**config.mk**
```make
export PLATFORM = ihp-sg13g2
export DESIGN_NAME = ase_hssi_event_monitor
export DESIGN_NICKNAME = d
export VERILOG_FILES = /design/src/rtl/ase_hssi_mon_pkg.sv /design/src/rtl/ase_hssi_mon_fifo.sv /design/src/rtl/ase_hssi_event_monitor.sv
export SDC_FILE = /design/constraint.sdc
export NUM_CORES = 1
export LEC_CHECK = 0
export BUFFER_PORTS_ARGS = -buffer_cell sg13g2_buf_1
export CORE_MARGIN = 17
export CORE_UTILIZATION = 65
export CTS_CLUSTER_SIZE = 4
export DETAILED_ROUTE_END_ITERATION = 7
export HOLD_SLACK_MARGIN = 0.15
export PLACE_DENSITY = 0.85
export REMOVE_ABC_BUFFERS = 1
export SETUP_SLACK_MARGIN = 0.5
export SYNTH_ARGS = -nofsm -noshare
export SYNTH_HDL_FRONTEND = slang
export SYNTH_HIERARCHICAL = 1
export SYNTH_SLANG_ARGS = --single-unit
export TNS_END_PERCENT = 10
```
**constraint.sdc**
```tcl
create_clock -name clk -period 2.8 [get_ports clk]
set_input_delay 0.14 -clock clk [delete_from_list [all_inputs] [get_ports clk]]
set_output_delay 0.14 -clock clk [all_outputs]
set_load 0.1 [all_outputs]
```
**src/rtl/ase_hssi_mon_pkg.sv**
```systemverilog
// Shared types for the ASE HSSI event monitor: event type enum and record payload.
package ase_hssi_mon_pkg;

  // Record fields are sized for the largest supported configuration; the top
  // narrows them to its parameterised port widths.
  localparam int unsigned EV_CH_W  = 4;
  localparam int unsigned EV_LEN_W = 16;
  localparam int unsigned EV_TS_W  = 64;

  typedef enum logic [1:0] {
    EV_PKT      = 2'd0,
    EV_ERR      = 2'd1,
    EV_OVERSIZE = 2'd2,
    EV_DROP     = 2'd3
  } t_ev_type;

  typedef struct packed {
    logic [EV_CH_W-1:0]  ch;
    t_ev_type            ev_type;
    logic [EV_LEN_W-1:0] len;
    logic [EV_TS_W-1:0]  ts;
  } t_hssi_ev;

  // Error outranks oversize; a clean packet is a plain EV_PKT.
  function automatic t_ev_type classify(input logic err, input logic ovs);
    t_ev_type t;
    t = EV_PKT;
    if (err) begin
      t = EV_ERR;
    end else if (ovs) begin
      t = EV_OVERSIZE;
    end
    return t;
  endfunction

endpackage

```
**src/rtl/ase_hssi_mon_fifo.sv**
```systemverilog
// First-word-fall-through record FIFO; head data reads as zero while empty.
module ase_hssi_mon_fifo
  import ase_hssi_mon_pkg::*;
#(
  parameter int unsigned DEPTH = 16
) (
  input  logic     clk,
  input  logic     rst,
  input  logic     wr_en,
  input  t_hssi_ev wr_data,
  input  logic     rd_en,
  output t_hssi_ev rd_data,
  output logic     full,
  output logic     empty
);

  localparam int unsigned AW = $clog2(DEPTH);

  t_hssi_ev      mem [DEPTH];
  logic [AW:0]   wr_ptr;
  logic [AW:0]   rd_ptr;
  logic          do_wr;
  logic          do_rd;

  assign empty = (wr_ptr == rd_ptr);
  assign full  = (wr_ptr[AW] != rd_ptr[AW]) && (wr_ptr[AW-1:0] == rd_ptr[AW-1:0]);
  assign do_rd = rd_en & ~empty;
  // A write into a full FIFO is accepted when a read frees a slot the same cycle.
  assign do_wr = wr_en & (~full | do_rd);

  always_ff @(posedge clk) begin
    if (rst) begin
      wr_ptr <= '0;
      rd_ptr <= '0;
    end else begin
      if (do_wr) wr_ptr <= wr_ptr + (AW+1)'(1);
      if (do_rd) rd_ptr <= rd_ptr + (AW+1)'(1);
    end
  end

  always_ff @(posedge clk) begin
    if (do_wr) mem[wr_ptr[AW-1:0]] <= wr_data;
  end

  assign rd_data = empty ? '0 : mem[rd_ptr[AW-1:0]];

endmodule

```
**src/rtl/ase_hssi_event_monitor.sv**
```systemverilog
// Passive multi-channel HSSI stream monitor: per-channel packet measurement,
// one-entry pending slots, round-robin arbitration into a FWFT record FIFO.
module ase_hssi_event_monitor
  import ase_hssi_mon_pkg::*;
#(
  parameter  int unsigned NUM_CH        = 4,
  parameter  int unsigned MAX_PKT_BEATS = 256,
  parameter  int unsigned FIFO_DEPTH    = 16,
  parameter  int unsigned TS_W          = 32,
  localparam int unsigned CH_W          = (NUM_CH > 1) ? $clog2(NUM_CH) : 1,
  localparam int unsigned LEN_W         = $clog2(MAX_PKT_BEATS + 1)
) (
  input  logic              clk,
  input  logic              SoftReset,
  input  logic              mon_en,
  input  logic [NUM_CH-1:0] ch_valid,
  input  logic [NUM_CH-1:0] ch_ready,
  input  logic [NUM_CH-1:0] ch_last,
  input  logic [NUM_CH-1:0] ch_err,
  output logic              ev_valid,
  input  logic              ev_ready,
  output logic [CH_W-1:0]   ev_ch,
  output logic [1:0]        ev_type,
  output logic [LEN_W-1:0]  ev_len,
  output logic [TS_W-1:0]   ev_ts,
  output logic [15:0]       drop_cnt
);

  logic [TS_W-1:0]             ts_q;
  logic [NUM_CH-1:0]           form;
  logic [NUM_CH-1:0]           drop;
  logic [NUM_CH-1:0]           pend_vld;
  logic [NUM_CH-1:0]           gnt;
  t_hssi_ev [NUM_CH-1:0]       pend_rec;
  logic [CH_W-1:0]             rr_ptr;
  logic [CH_W-1:0]             gnt_idx;
  logic                        gnt_any;
  logic                        fifo_full;
  logic                        fifo_empty;
  t_hssi_ev                    head;
  logic [4:0]                  drop_n;
  logic [16:0]                 drop_sum;

  // Free-running timestamp, wraps naturally.
  always_ff @(posedge clk) begin
    if (SoftReset) ts_q <= '0;
    else           ts_q <= ts_q + TS_W'(1);
  end

  for (genvar i = 0; i < NUM_CH; i++) begin : g_ch
    logic             in_pkt;
    logic             ign;
    logic             err_q;
    logic             ovs_q;
    logic [LEN_W-1:0] cnt_q;
    logic             beat;
    logic             track;
    logic             at_max;
    logic             err_n;
    logic             ovs_n;
    logic [LEN_W-1:0] cnt_n;
    logic             pend_vld_q;
    t_hssi_ev         pend_q;
    t_hssi_ev         new_rec;

    assign beat   = ch_valid[i] & ch_ready[i];
    // Packets that began while disabled are skipped to their last beat.
    assign track  = beat & ~ign & (in_pkt | mon_en);
    assign at_max = (cnt_q == LEN_W'(MAX_PKT_BEATS));
    assign cnt_n  = at_max ? cnt_q : cnt_q + LEN_W'(1);
    assign ovs_n  = ovs_q | at_max;
    assign err_n  = err_q | ch_err[i];
    assign form[i] = track & ch_last[i];

    always_comb begin
      new_rec         = '0;
      new_rec.ch      = EV_CH_W'(i);
      new_rec.ev_type = classify(err_n, ovs_n);
      new_rec.len     = EV_LEN_W'(cnt_n);
      new_rec.ts      = EV_TS_W'(ts_q);
    end

    always_ff @(posedge clk) begin
      if (SoftReset) begin
        in_pkt <= 1'b0;
        ign    <= 1'b0;
        cnt_q  <= '0;
        err_q  <= 1'b0;
        ovs_q  <= 1'b0;
      end else if (track) begin
        if (ch_last[i]) begin
          in_pkt <= 1'b0;
          cnt_q  <= '0;
          err_q  <= 1'b0;
          ovs_q  <= 1'b0;
        end else begin
          in_pkt <= 1'b1;
          cnt_q  <= cnt_n;
          err_q  <= err_n;
          ovs_q  <= ovs_n;
        end
      end else if (beat) begin
        ign <= ~ch_last[i];
      end
    end

    // A slot granted this cycle frees up in time to take a new record.
    always_ff @(posedge clk) begin
      if (SoftReset) begin
        pend_vld_q <= 1'b0;
        pend_q     <= '0;
      end else if (form[i] && (!pend_vld_q || gnt[i])) begin
        pend_vld_q <= 1'b1;
        pend_q     <= new_rec;
      end else if (gnt[i]) begin
        pend_vld_q <= 1'b0;
      end
    end

    assign drop[i]     = form[i] & pend_vld_q & ~gnt[i];
    assign pend_vld[i] = pend_vld_q;
    assign pend_rec[i] = pend_q;
  end

  // Round-robin: first occupied slot at or after rr_ptr, only with FIFO space.
  always_comb begin
    int idx;
    gnt     = '0;
    gnt_idx = '0;
    gnt_any = 1'b0;
    idx     = 0;
    for (int k = 0; k < int'(NUM_CH); k++) begin
      idx = (int'(rr_ptr) + k) % int'(NUM_CH);
      if (!gnt_any && pend_vld[CH_W'(idx)]) begin
        gnt_any = 1'b1;
        gnt_idx = CH_W'(idx);
      end
    end
    if (fifo_full) gnt_any = 1'b0;
    if (gnt_any)   gnt[gnt_idx] = 1'b1;
  end

  always_ff @(posedge clk) begin
    if (SoftReset) begin
      rr_ptr <= '0;
    end else if (gnt_any) begin
      rr_ptr <= (gnt_idx == CH_W'(NUM_CH - 1)) ? '0 : gnt_idx + CH_W'(1);
    end
  end

  // Lost records accumulate by the number of colliding channels, saturating.
  always_comb begin
    drop_n = '0;
    for (int k = 0; k < int'(NUM_CH); k++) begin
      drop_n = drop_n + 5'(drop[k]);
    end
    drop_sum = 17'(drop_cnt) + 17'(drop_n);
  end

  always_ff @(posedge clk) begin
    if (SoftReset)                 drop_cnt <= '0;
    else if (drop_sum > 17'hFFFF)  drop_cnt <= 16'hFFFF;
    else                           drop_cnt <= drop_sum[15:0];
  end

  ase_hssi_mon_fifo #(
    .DEPTH (FIFO_DEPTH)
  ) u_fifo (
    .clk     (clk),
    .rst     (SoftReset),
    .wr_en   (gnt_any),
    .wr_data (pend_rec[gnt_idx]),
    .rd_en   (ev_ready),
    .rd_data (head),
    .full    (fifo_full),
    .empty   (fifo_empty)
  );

  assign ev_valid = ~fifo_empty;
  assign ev_ch    = CH_W'(head.ch);
  assign ev_type  = head.ev_type;
  assign ev_len   = LEN_W'(head.len);
  assign ev_ts    = TS_W'(head.ts);

endmodule
```
==> results of run 1 <==
[area by class of cell]
class / instances / area, um2
Clock buffer: 337 / 15300
Clock inverter: 1 / 5.44
Fill cell: 3829 / 25400
Inverter: 46 / 250
Multi-Input combinational cell: 2473 / 34300
Sequential cell: 1015 / 49700
Tie cell: 1015 / 7370
Timing Repair Buffer: 697 / 6490
[sequential cells by signal (all words and copies together) (netlist names), named ones only]
name,flops
g_ch.err_q,4
g_ch.cnt_q,36
g_ch.in_pkt,4
drop_cnt,16
g_ch.pend_vld_q,4
g_ch.pend_q,175
u_fifo/rd_ptr,5
g_ch.ovs_q,4
g_ch.ign,4
u_fifo/mem,720
rr_ptr,2
ts_q,32
u_fifo/wr_ptr,5
[worst max-delay path: stages (launching register included)]
cell	delay (ns)
dfrbpq_1	0.20
xnor2_1	0.22
nor2_2	0.12
buf_1	0.12
nor2_2	0.16
nor2b_2	0.31
nand4_1	0.18
a21oi_1	0.18
buf_4	0.21
buf_1	0.23
buf_2	0.24
mux2_1	0.22
[routing by layer]
layer   wire (um)  GRT usage (%)  vias to the layer above
Metal3      93800           23.9                     3867
Metal5        727         0.0791                        -
Metal2     122000           46.3                    20700
Metal1          -              -                    17200
Metal4      36500           3.45                      129
[through the flow]
stage / worst slack, ns / cells / hold slack (ns) / instance area, um2 / total power [mW]
2_1_floorplan: -3.30 / 4549 / 0.193 / 91500 / 24.9
3_3_place_gp: 0.342 / 5152 / 0.269 / 96600 / 24.8
3_5_place_dp: 0.282 / 5152 / 0.277 / 96600 / 24.8
4_1_cts: 0.391 / 5536 / 0.186 / 113000 / 48.8
5_1_grt: 0.236 / 5584 / 0.288 / 113000 / 50.3
6_report: 0.312 / 5584 / 0.285 / 113000 / 49.7
[worst paths after layout]
path / slack, ns / to / cells after the start
max reg2reg: 0.31 / u_fifo/mem[14][83] / 11
min reg2reg: 0.28 / g_ch[2].ovs_q / 2
max: 0.31 / u_fifo/mem[14][83] / 11
min: 0.28 / g_ch[2].ovs_q / 2
[power by group through the flow]
| stage | Combinational (mW) | Clock [mW] | Sequential (mW) |
|---|---|---|---|
| after detailed placement | 4.80 | 0 | 20.1 |
| after floorplan | 4.54 | 0 | 20.4 |
| final | 5.39 | 24.4 | 19.9 |
| after global routing | 5.54 | 24.9 | 19.9 |
| after global placement | 4.76 | 0 | 20.0 |
| after CTS | 5.09 | 23.8 | 19.9 |
[repair_timing]
action / CTS / global route
gates resized for setup: 50 / 50
setup endpoints to repair: 692 / 540
pin swaps: 7 / 22
setup buffers: 10 / 48
hold buffers: 36 / 0
hold endpoints to repair: 47 / 0
==> metrics.md, run 1 <==
| Metric | Value |
|---|---|
| DRC Markers | 0 |
| Final ANT Viol Nets | 0 |
| Slew HR | between 70% and 80% |
| Leak pwr | 2740 nW |
| Die ar. | ~170000 um2 |
| Required time worst endpoint | slightly above 3 ns |
| Worst Hold Launch | g_ch[2].ovs_q |
| Crit-path max FO | 8 |
| Pwr Density | ~440 nW/um2 |
| CP startpoint kind | flip-flop |
| Max Clock Freq | 0.402 GHz |
| Clock power frac | slightly below 50% |
| Final wirelength | 253000 um |
| Worst clock skew | between 0.02 and 0.025 ns |
| R2r startpoint | u_fifo/rd_ptr[4] |
| Clock Tree Root | buf_16 |
| CTS tree | built |
| Rows | between 90 and 100 |
| Final min period | approximately 2.5 ns |
| Final setup TNS | 0 ns |
| Reg clk slew, reported paths | 0.02 ns |
| Inserted Clock Buffers | ~340 |
| Grt ovf | 0 |
| Initial Utilization | between 60% and 70% |
| Synth Area per Inst | between 20 and 25 um2 |
| Commonest non-fill, non-tap cells in the layout | 1015 x tiehi, 1004 x dfrbpq_1, 730 x mux2_1, 468 x buf_1, 389 x nand2_1 |
| Antenna cells | 0 |
| Worst vdd ir | 0.00943 V |
| Net switching power figure | roughly 9.8 mW |
| Least-Margin Pin Slew | between 0.6 and 0.7 ns |
| Mapped Cells | 4071 |
| Failing checks | max-fanout violations |
| Clock sink count | between 1000 and 1500 |
| Synth Cell Area | 91700 um2 |
| Cell internal pwr | approximately 40 mW |
| Antenna violations before repair | 0 |
| Layout cell share with drive strength beyond 1 | a little over a tenth |
| Final period util | roughly 89% |
| H-tree levels | 6 |
| Critical Path Sink Type | flip-flop |
| Synth warnings | 4 |
| Detailed Place HPWL | 122000 um |
| CP Data Arrival Time | approximately 2.8 ns |
| Initial DRC Count | about 4900 |
| Commonest non-fill, non-tap cell in the layout | tiehi |
| Vias in the first global route | just under 40000 |
| Via/cell ratio | approximately 7.5 |
| Final setup violation count | 0 |
| Gpl congestion | between 0.4 and 0.5 |
| Clk buf depth | 4 |
| Core area | roughly 140000 um2 |
| Nets | ~5600 |
| Slew Viols, Final | 0 |
| Via count | around 42000 |
| Num tapcells | 0 |
| # Max-Cap Violations | 0 |
| Die height | 410 um |
| RSZ-0062 raised after global routing | true |
| TritonRoute pass-1 iters | 6 |
| Switching share of power | between 10% and 20% |
| Worst Hold Class | reg -> reg |
| Critical path class | reg -> reg |
| Status | complete, but fails checks |
| Avg WL per Cell | between 40 and 50 um |
| Worst skew pair latency | ~0.43 ns |
| I/O Buffers | between 80 and 90 |
| First-pass GRT wire length | ~340000 um |
| Fin. Hold Viols | 0 |
| GR Util All Layers | between 10% and 20% |
| Area Growth Syn to Fin | 23.7% |
| Max-fanout violation count | 1 |
| Final Core Density | approximately four fifths |
| Comb power frac | a little over a tenth |
| Seq pwr share | about two fifths |
| Die width | a little over 400 um |
| IO Pins | between 80 and 90 |
| Largest net degree at the start of global routing | 17 |
| Worst Setup SP | u_fifo/rd_ptr[4] |
(Power assumes the default switching activity.)
==> run 2: changes to the inputs <==
- CORE_UTILIZATION: 65 -> 55
- PLACE_DENSITY: 0.85 -> 0.73
- SLEW_MARGIN: not set -> 5
==> run 2 against run 1 <==
Against the previous run:
- the flow still finishes with violations (max-fanout violations)
- count of clock-buffer cells in the layout unchanged
- critical path depth unchanged
- highest routed layer unchanged
- cell area decreased by 0.34%
- register-to-register slack improved by 0.18 ns
- critical path type unchanged
- clock skew decreased by 0.013 ns
- sequential power about the same
- flip-flop and latch count unchanged
- sequential share of layout area increased by 0.15 points
- first-iteration DRC count decreased by 65%
- wire length decreased by 32%
- via count decreased by 21%
==> metrics.md, run 2 (synthesized netlist as in run 1, its figures left out) <==
| Metric | Value |
|---|---|
| CP Data Arrival Time | about 2.6 ns |
| Critical path class | reg -> reg |
| Metal4 wire len | between 4000 and 5000 um |
| I/O Buffers | 81 |
| Crit-path max FO | 8 |
| Worst Hold Class | reg -> reg |
| First-pass GRT wire length | between 200000 and 300000 um |
| Core area | 165000 um2 |
| Antenna cells | 0 |
| Die width | 442 um |
| Area Growth Syn to Fin | 23.3% |
| RSZ-0062 raised after global routing | true |
| Die height | 442 um |
| CP delay by family, top | simple AND/OR/NAND/NOR gates |
| Fin. Hold Viols | 0 |
| Least-Margin Pin Slew | around 0.8 ns |
| Gpl congestion | about 0.48 |
| Status | complete, but fails checks |
| Inserted Clock Buffers | about 340 |
| Final wirelength | ~170000 um |
| Worst vdd ir | about 0.0080 V |
| Initial DRC Count | between 1500 and 2000 |
| Final instance area | 113000 um2 |
| Slowest CP cell | a21oi_1 |
| Antenna violations before repair | 1 |
| Max reg flops | 720 |
| DRC Markers | 0 |
| Grt ovf | 0 |
| Leak pwr | 4210 nW |
| Layout cell share with drive strength beyond 1 | a little over a tenth |
| Min Hold Slack | between 0.2 and 0.3 ns |
| Rows | approximately 110 |
| Via count | around 33000 |
| Clock sink count | about 1000 |
| # fillers | roughly 7000 |
| Worst clock skew | between 0.01 and 0.015 ns |
| Placed instance area | roughly 97000 um2 |
| Slew HR | 68.4% |
| Worst path cell trace | xnor2_1 > nand4_1 > nor2_2 > nor2_1 > and2_1 > buf_1 > nand4_1 > a21oi_1 > buf_1 > buf_8 > mux2_1 |
| Nets | 5559 |
| Die ar. | 196000 um2 |
| Commonest non-fill, non-tap cells in the layout | 1015 x tiehi, 1004 x dfrbpq_1, 730 x mux2_1, 435 x buf_1, 387 x nand2_1 |
| GR Util All Layers | 11.3% |
| Clk buf depth | 4 |
| DR WL Metal3 | just under 80000 um |
| Slew Viols, Final | 0 |
| IO Pins | between 80 and 90 |
| Commonest non-fill, non-tap cell in the layout | tiehi |
| Num tapcells | 0 |
| H-tree levels | 6 |
| Final setup violation count | 0 |
| Initial Utilization | a little under three fifths |
| Via/cell ratio | 5.97 |
| Avg WL per Cell | approximately 31 um |
| Clock Tree Root | buf_16 |
| Worst skew pair latency | 0.42 ns |
| Vias in the first global route | approximately 35000 |
| Final period util | ~80% |
| CTS tree | built |
| Final Core Density | about two thirds |
| Setup WS pre-CTS | 0.350 ns |
| Final setup TNS | 0 ns |
| Pwr Density | 430 nW/um2 |
| Final min period | approximately 2.3 ns |
| Critical Path Sink Type | flip-flop |
| # Max-Cap Violations | 0 |
| Largest net degree at the start of global routing | 17 |
| TritonRoute pass-1 iters | 5 |
| Max-fanout violation count | 1 |
| Failing checks | max-fanout violations |
| Metal2 Routed Length | approximately 90000 um |
| Final WS setup | just under 0.5 ns |
| Reg clk slew, reported paths | around 0.02 ns |
| Max Clock Freq | roughly 0.43 GHz |
| Crit path buffers/inverters | 3 |
| Required time worst endpoint | slightly above 3 ns |
| Detailed Place HPWL | 122000 um |
| Final ANT Viol Nets | 0 |
| Slowest stage delay, CP | around 0.4 ns |
| CP startpoint kind | flip-flop |
==> run 2: cell types whose count changed in the layout (fill, tap and decap cells not counted), sizes merged <==
cell         before  now
buf             998  958
dlygate4sd3      36   32
==> run 2: worst register-to-register path, delay by kind of cell, from the launching register on <==
family / cells / stage delay [ns]
AND/OR/NAND/NOR: 5 / 0.69
buffers and inverters: 3 / 0.58
flip-flops: 1 / 0.21
XOR/XNOR: 1 / 0.13
multiplexers: 1 / 0.17
AO/OA/AOI/OAI: 1 / 0.39
==> run 2: worst paths after layout <==
path,startpoint,slack [ns],depth (start not counted),end
setup reg to reg,u_fifo/rd_ptr[1],0.50,11,u_fifo/mem[15][83]
setup / recovery,u_fifo/rd_ptr[1],0.50,11,u_fifo/mem[15][83]
hold / removal,g_ch[1].ovs_q,0.29,2,g_ch[1].ovs_q
hold reg to reg,g_ch[1].ovs_q,0.29,2,g_ch[1].ovs_q
==> run 2: area by class of cell <==
| type | count | area (um2) | area share, % |
|---|---|---|---|
| multi-input combinational | 2473 | 34300 | 30.3 |
| clock inverter | 1 | 5.44 | 0.00481 |
| timing repair buffer | 653 | 6130 | 5.42 |
| tie | 1015 | 7370 | 6.52 |
| inverter | 46 | 250 | 0.221 |
| sequential | 1015 | 49700 | 44.0 |
| clock buffer | 337 | 15300 | 13.5 |
==> run 2: repair_timing <==
action                                  CTS  global route
hold buffers                             32             0
pin swaps                                 2            18
endpoints found under the setup margin  163           747
setup buffers                             3            23
hold endpoints to repair                 48             0
resized for setup                        35            36
==> run 2: power breakdown <==
part	internal [mW]	total, mW	switching (mW)
sequential	19.8	19.9	0.0904
combinational	2.54	5.04	2.50
clock	17.4	23.6	6.17
total	39.8	48.6	8.77
==> run 2: layer usage <==
metal   global-route usage (%)  part of all wire (%)  up-vias
Metal1                       -                     -    17200
Metal2                    26.8                    52    15300
Metal3                    18.8                    45      587
Metal4                   0.403                   2.6        4
Metal5                       0                 0.020        -
==> run 2: stage by stage <==
step                std cells  power, mW
global placement         5144       24.9
global route             5540       49.6
finish                   5540       48.6
floorplan                4549       24.9
CTS                      5517       48.6
detailed placement       5144       24.9
==> run 3: changes to the inputs <==
- clock period: 2.8 -> 2.2 ns (I/O delays scaled with it)
==> run 3 against run 2 <==
Against the previous run:
- the flow still finishes with violations (max-fanout violations)
- cell count is 3.6% higher
- highest routed layer unchanged
- die area stayed put
- critical path type unchanged
- critical path depth is 2 higher
==> metrics.md, run 3 (synthesized netlist as in run 1, its figures left out) <==
| Metric | Value |
|---|---|
| Status | complete, but fails checks |
| Failing checks | max-fanout violations |
| Required time worst endpoint | approximately 2.5 ns |
| Avg WL per Cell | about 34 um |
| DR top layer | Metal5 |
| FF-to-FF setup slack | 0.1 ns |
| Worst Hold Class | in -> reg |
| Setup WS pre-CTS | -0.0429 ns |
| Commonest non-fill, non-tap cells in the layout | 1015 x tiehi, 998 x dfrbpq_1, 730 x mux2_1, 444 x buf_16, 386 x nand2_1 |
| I/O Buffers | approximately 80 |
| GR Util All Layers | about an eighth |
| FF-to-FF End | drop_cnt[13] |
| Antenna cells | 0 |
| Total Power | between 60 and 70 mW |
| Worst clock skew | ~0.014 ns |
| Net switching power figure | roughly 12 mW |
| Slowest CP cell | or4_1 |
| Die height | about 440 um |
| Critical Path Sink Type | flip-flop |
| Initial DRC Count | 2335 |
| Layout cell share with drive strength beyond 1 | between 10% and 20% |
| Core area | roughly 170000 um2 |
| Switching share of power | approximately 19% |
| First-pass GRT wire length | approximately 270000 um |
| Slew HR | between 80% and 90% |
| Least-Margin Pin Slew | about 0.43 ns |
| Critical path class | reg -> reg |
| CTS tree | built |
| Final min period | roughly 2.1 ns |
| Leak pwr | 4030 nW |
| DR WL Metal3 | a little under 80000 um |
| Clock sink count | 1015 |
| Num tapcells | 0 |
| Max Clock Freq | ~0.48 GHz |
| Metal4 wire len | roughly 10000 um |
| Die ar. | 196000 um2 |
| Detailed Place HPWL | 122000 um |
| # fillers | approximately 6000 |
| FF+latch area | about 50000 um2 |
| Pwr Density | 532 nW/um2 |
| IO Pins | 82 |
| Max-fanout violation count | 1 |
| Final ANT Viol Nets | 0 |
| Largest net degree at the start of global routing | 17 |
| Area of the multi-input gates | around 35000 um2 |
| Final period util | 95.5% |
| Rows | 107 |
| R2r worst-path depth | 13 |
| CP startpoint kind | flip-flop |
| Comb power frac | between 10% and 20% |
| Max reg flops | 720 |
| DRC Markers | 0 |
| Crit-path max FO | 7 |
| Final Core Density | 73.5% |
| Final setup violation count | 0 |
| Nets | approximately 5800 |
| RSZ-0062 raised after global routing | true |
| Final WS setup | 0.0991 ns |
| Seq pwr share | 39.2% |
| Clock power frac | 46.8% |
| Inserted Clock Buffers | roughly 340 |
| # Max-Cap Violations | 0 |
| CP Data Arrival Time | ~2.4 ns |
| Commonest non-fill, non-tap cell in the layout | tiehi |
| Final wirelength | a little under 200000 um |
| Hold worst-path end | g_ch[2].ign |
| Cell internal pwr | between 50 and 60 mW |
| Die width | ~440 um |
| TritonRoute pass-1 iters | 5 |
| Initial Utilization | 55.6% |
| Crit path buffers/inverters | 2 |
| Slowest stage delay, CP | about 0.21 ns |
| Clock Tree Root | buf_16 |
| Clk buf depth | 4 |
| Hold path depth | 5 |
| Gpl congestion | 0.479 |
| CP delay by family, top | simple AND/OR/NAND/NOR gates |
| Worst skew pair latency | around 0.42 ns |
| Worst Hold Launch | ch_valid[2] |
| H-tree levels | 6 |
| Area Growth Syn to Fin | 32.3% |
| Worst path cell trace | xnor2_1 > nand4_1 > buf_1 > nor2_2 > nor4_1 > nand2b_1 > a21o_1 > or4_1 > a221oi_1 > a21o_2 > buf_8 > nand4_1 > a221oi_1 |
| Via/cell ratio | 6.19 |
| Vias in the first global route | roughly 36000 |
| Slew Viols, Final | 0 |
| Worst vdd ir | approximately 0.015 V |
| R2r startpoint | u_fifo/rd_ptr[1] |
| Grt ovf | 0 |
| Antenna violations before repair | 0 |
| Reg clk slew, reported paths | about 0.020 ns |
| Via count | 35500 |
| Metal2 Routed Length | a little over 100000 um |
| Fin. Hold Viols | 0 |
-- run 3: changes by cell type in the layout (fill, tap and decap cells not counted), sizes merged --
cell	change
buf	+188
dlygate4sd2	+1
dlygate4sd3	+8
-- run 3: worst max path at each step --
stage / startpoint / end / slack (ns) / cells after the start
after global routing: u_fifo/rd_ptr[1] / drop_cnt[13] / -0.02 / 13
after CTS: u_fifo/rd_ptr[0] / drop_cnt[13] / 0.17 / 13
after floorplan: flip-flop / ev_len[0] / -3.87 / 4
after detailed placement: u_fifo/wr_ptr[2] / drop_cnt[13] / -0.04 / 13
final: u_fifo/rd_ptr[1] / drop_cnt[13] / 0.1 / 13
after global placement: u_fifo/wr_ptr[2] / drop_cnt[6] / 0.01 / 12
-- run 3: stage by stage --
| step | hold slack [ns] | std cells | instance area [um2] | setup TNS, ns |
|---|---|---|---|---|
| after floorplan | 0.163 | 4549 | 91500 | -356.70 |
| after global placement | 0.271 | 5219 | 98500 | 0 |
| after detailed placement | 0.279 | 5219 | 98500 | -0.138 |
| after CTS | 0.181 | 5702 | 118000 | 0 |
| after global routing | 0.167 | 5737 | 121000 | -0.0413 |
| final | 0.246 | 5737 | 121000 | 0 |
-- run 3: final cells by class --
class / count / share of cell area [%]
clock buffer: 337 / 12.6
inverter: 46 / 0.221
sequential: 1015 / 41.0
tie: 1015 / 6.07
multi-input combinational: 2473 / 28.6
clock inverter: 1 / 0.00449
timing repair buffer: 850 / 11.5
-- run 3: power groups by stage --
| stage | sequential, mW | combinational [mW] | clock, mW |
|---|---|---|---|
| floorplan | 25.9 | 5.22 | 0 |
| global placement | 25.5 | 6.68 | 0 |
| detailed placement | 25.5 | 6.71 | 0 |
| CTS | 25.3 | 8.46 | 30.1 |
| global route | 25.3 | 9.35 | 31.1 |
| finish | 25.3 | 9.01 | 30.2 |
-- run 3: worst min-delay path: stages --
cell and delay [ns]:
buf_1 0.07, nand3_1 0.07, dlygate4sd2_1 0.21, inv_1 0.03, nor3_1 0.09
-- run 3: per-layer routing --
| metal | vias up | GRT usage (%) |
|---|---|---|
| Metal2 | 16800 | 29.2 |
| Metal3 | 1107 | 18.4 |
| Metal1 | 17600 | - |
| Metal5 | - | 0 |
| Metal4 | 10 | 0.553 |
-- run 3: repair_timing --
item                                    4_1_cts  5_1_grt
pin swaps                                    69       91
cloned                                        0        0
hold buffers                                 41        0
endpoints found under the setup margin      944      969
setup buffers                               104       35
hold endpoints to repair                     61        0
gates resized for setup                     305      328
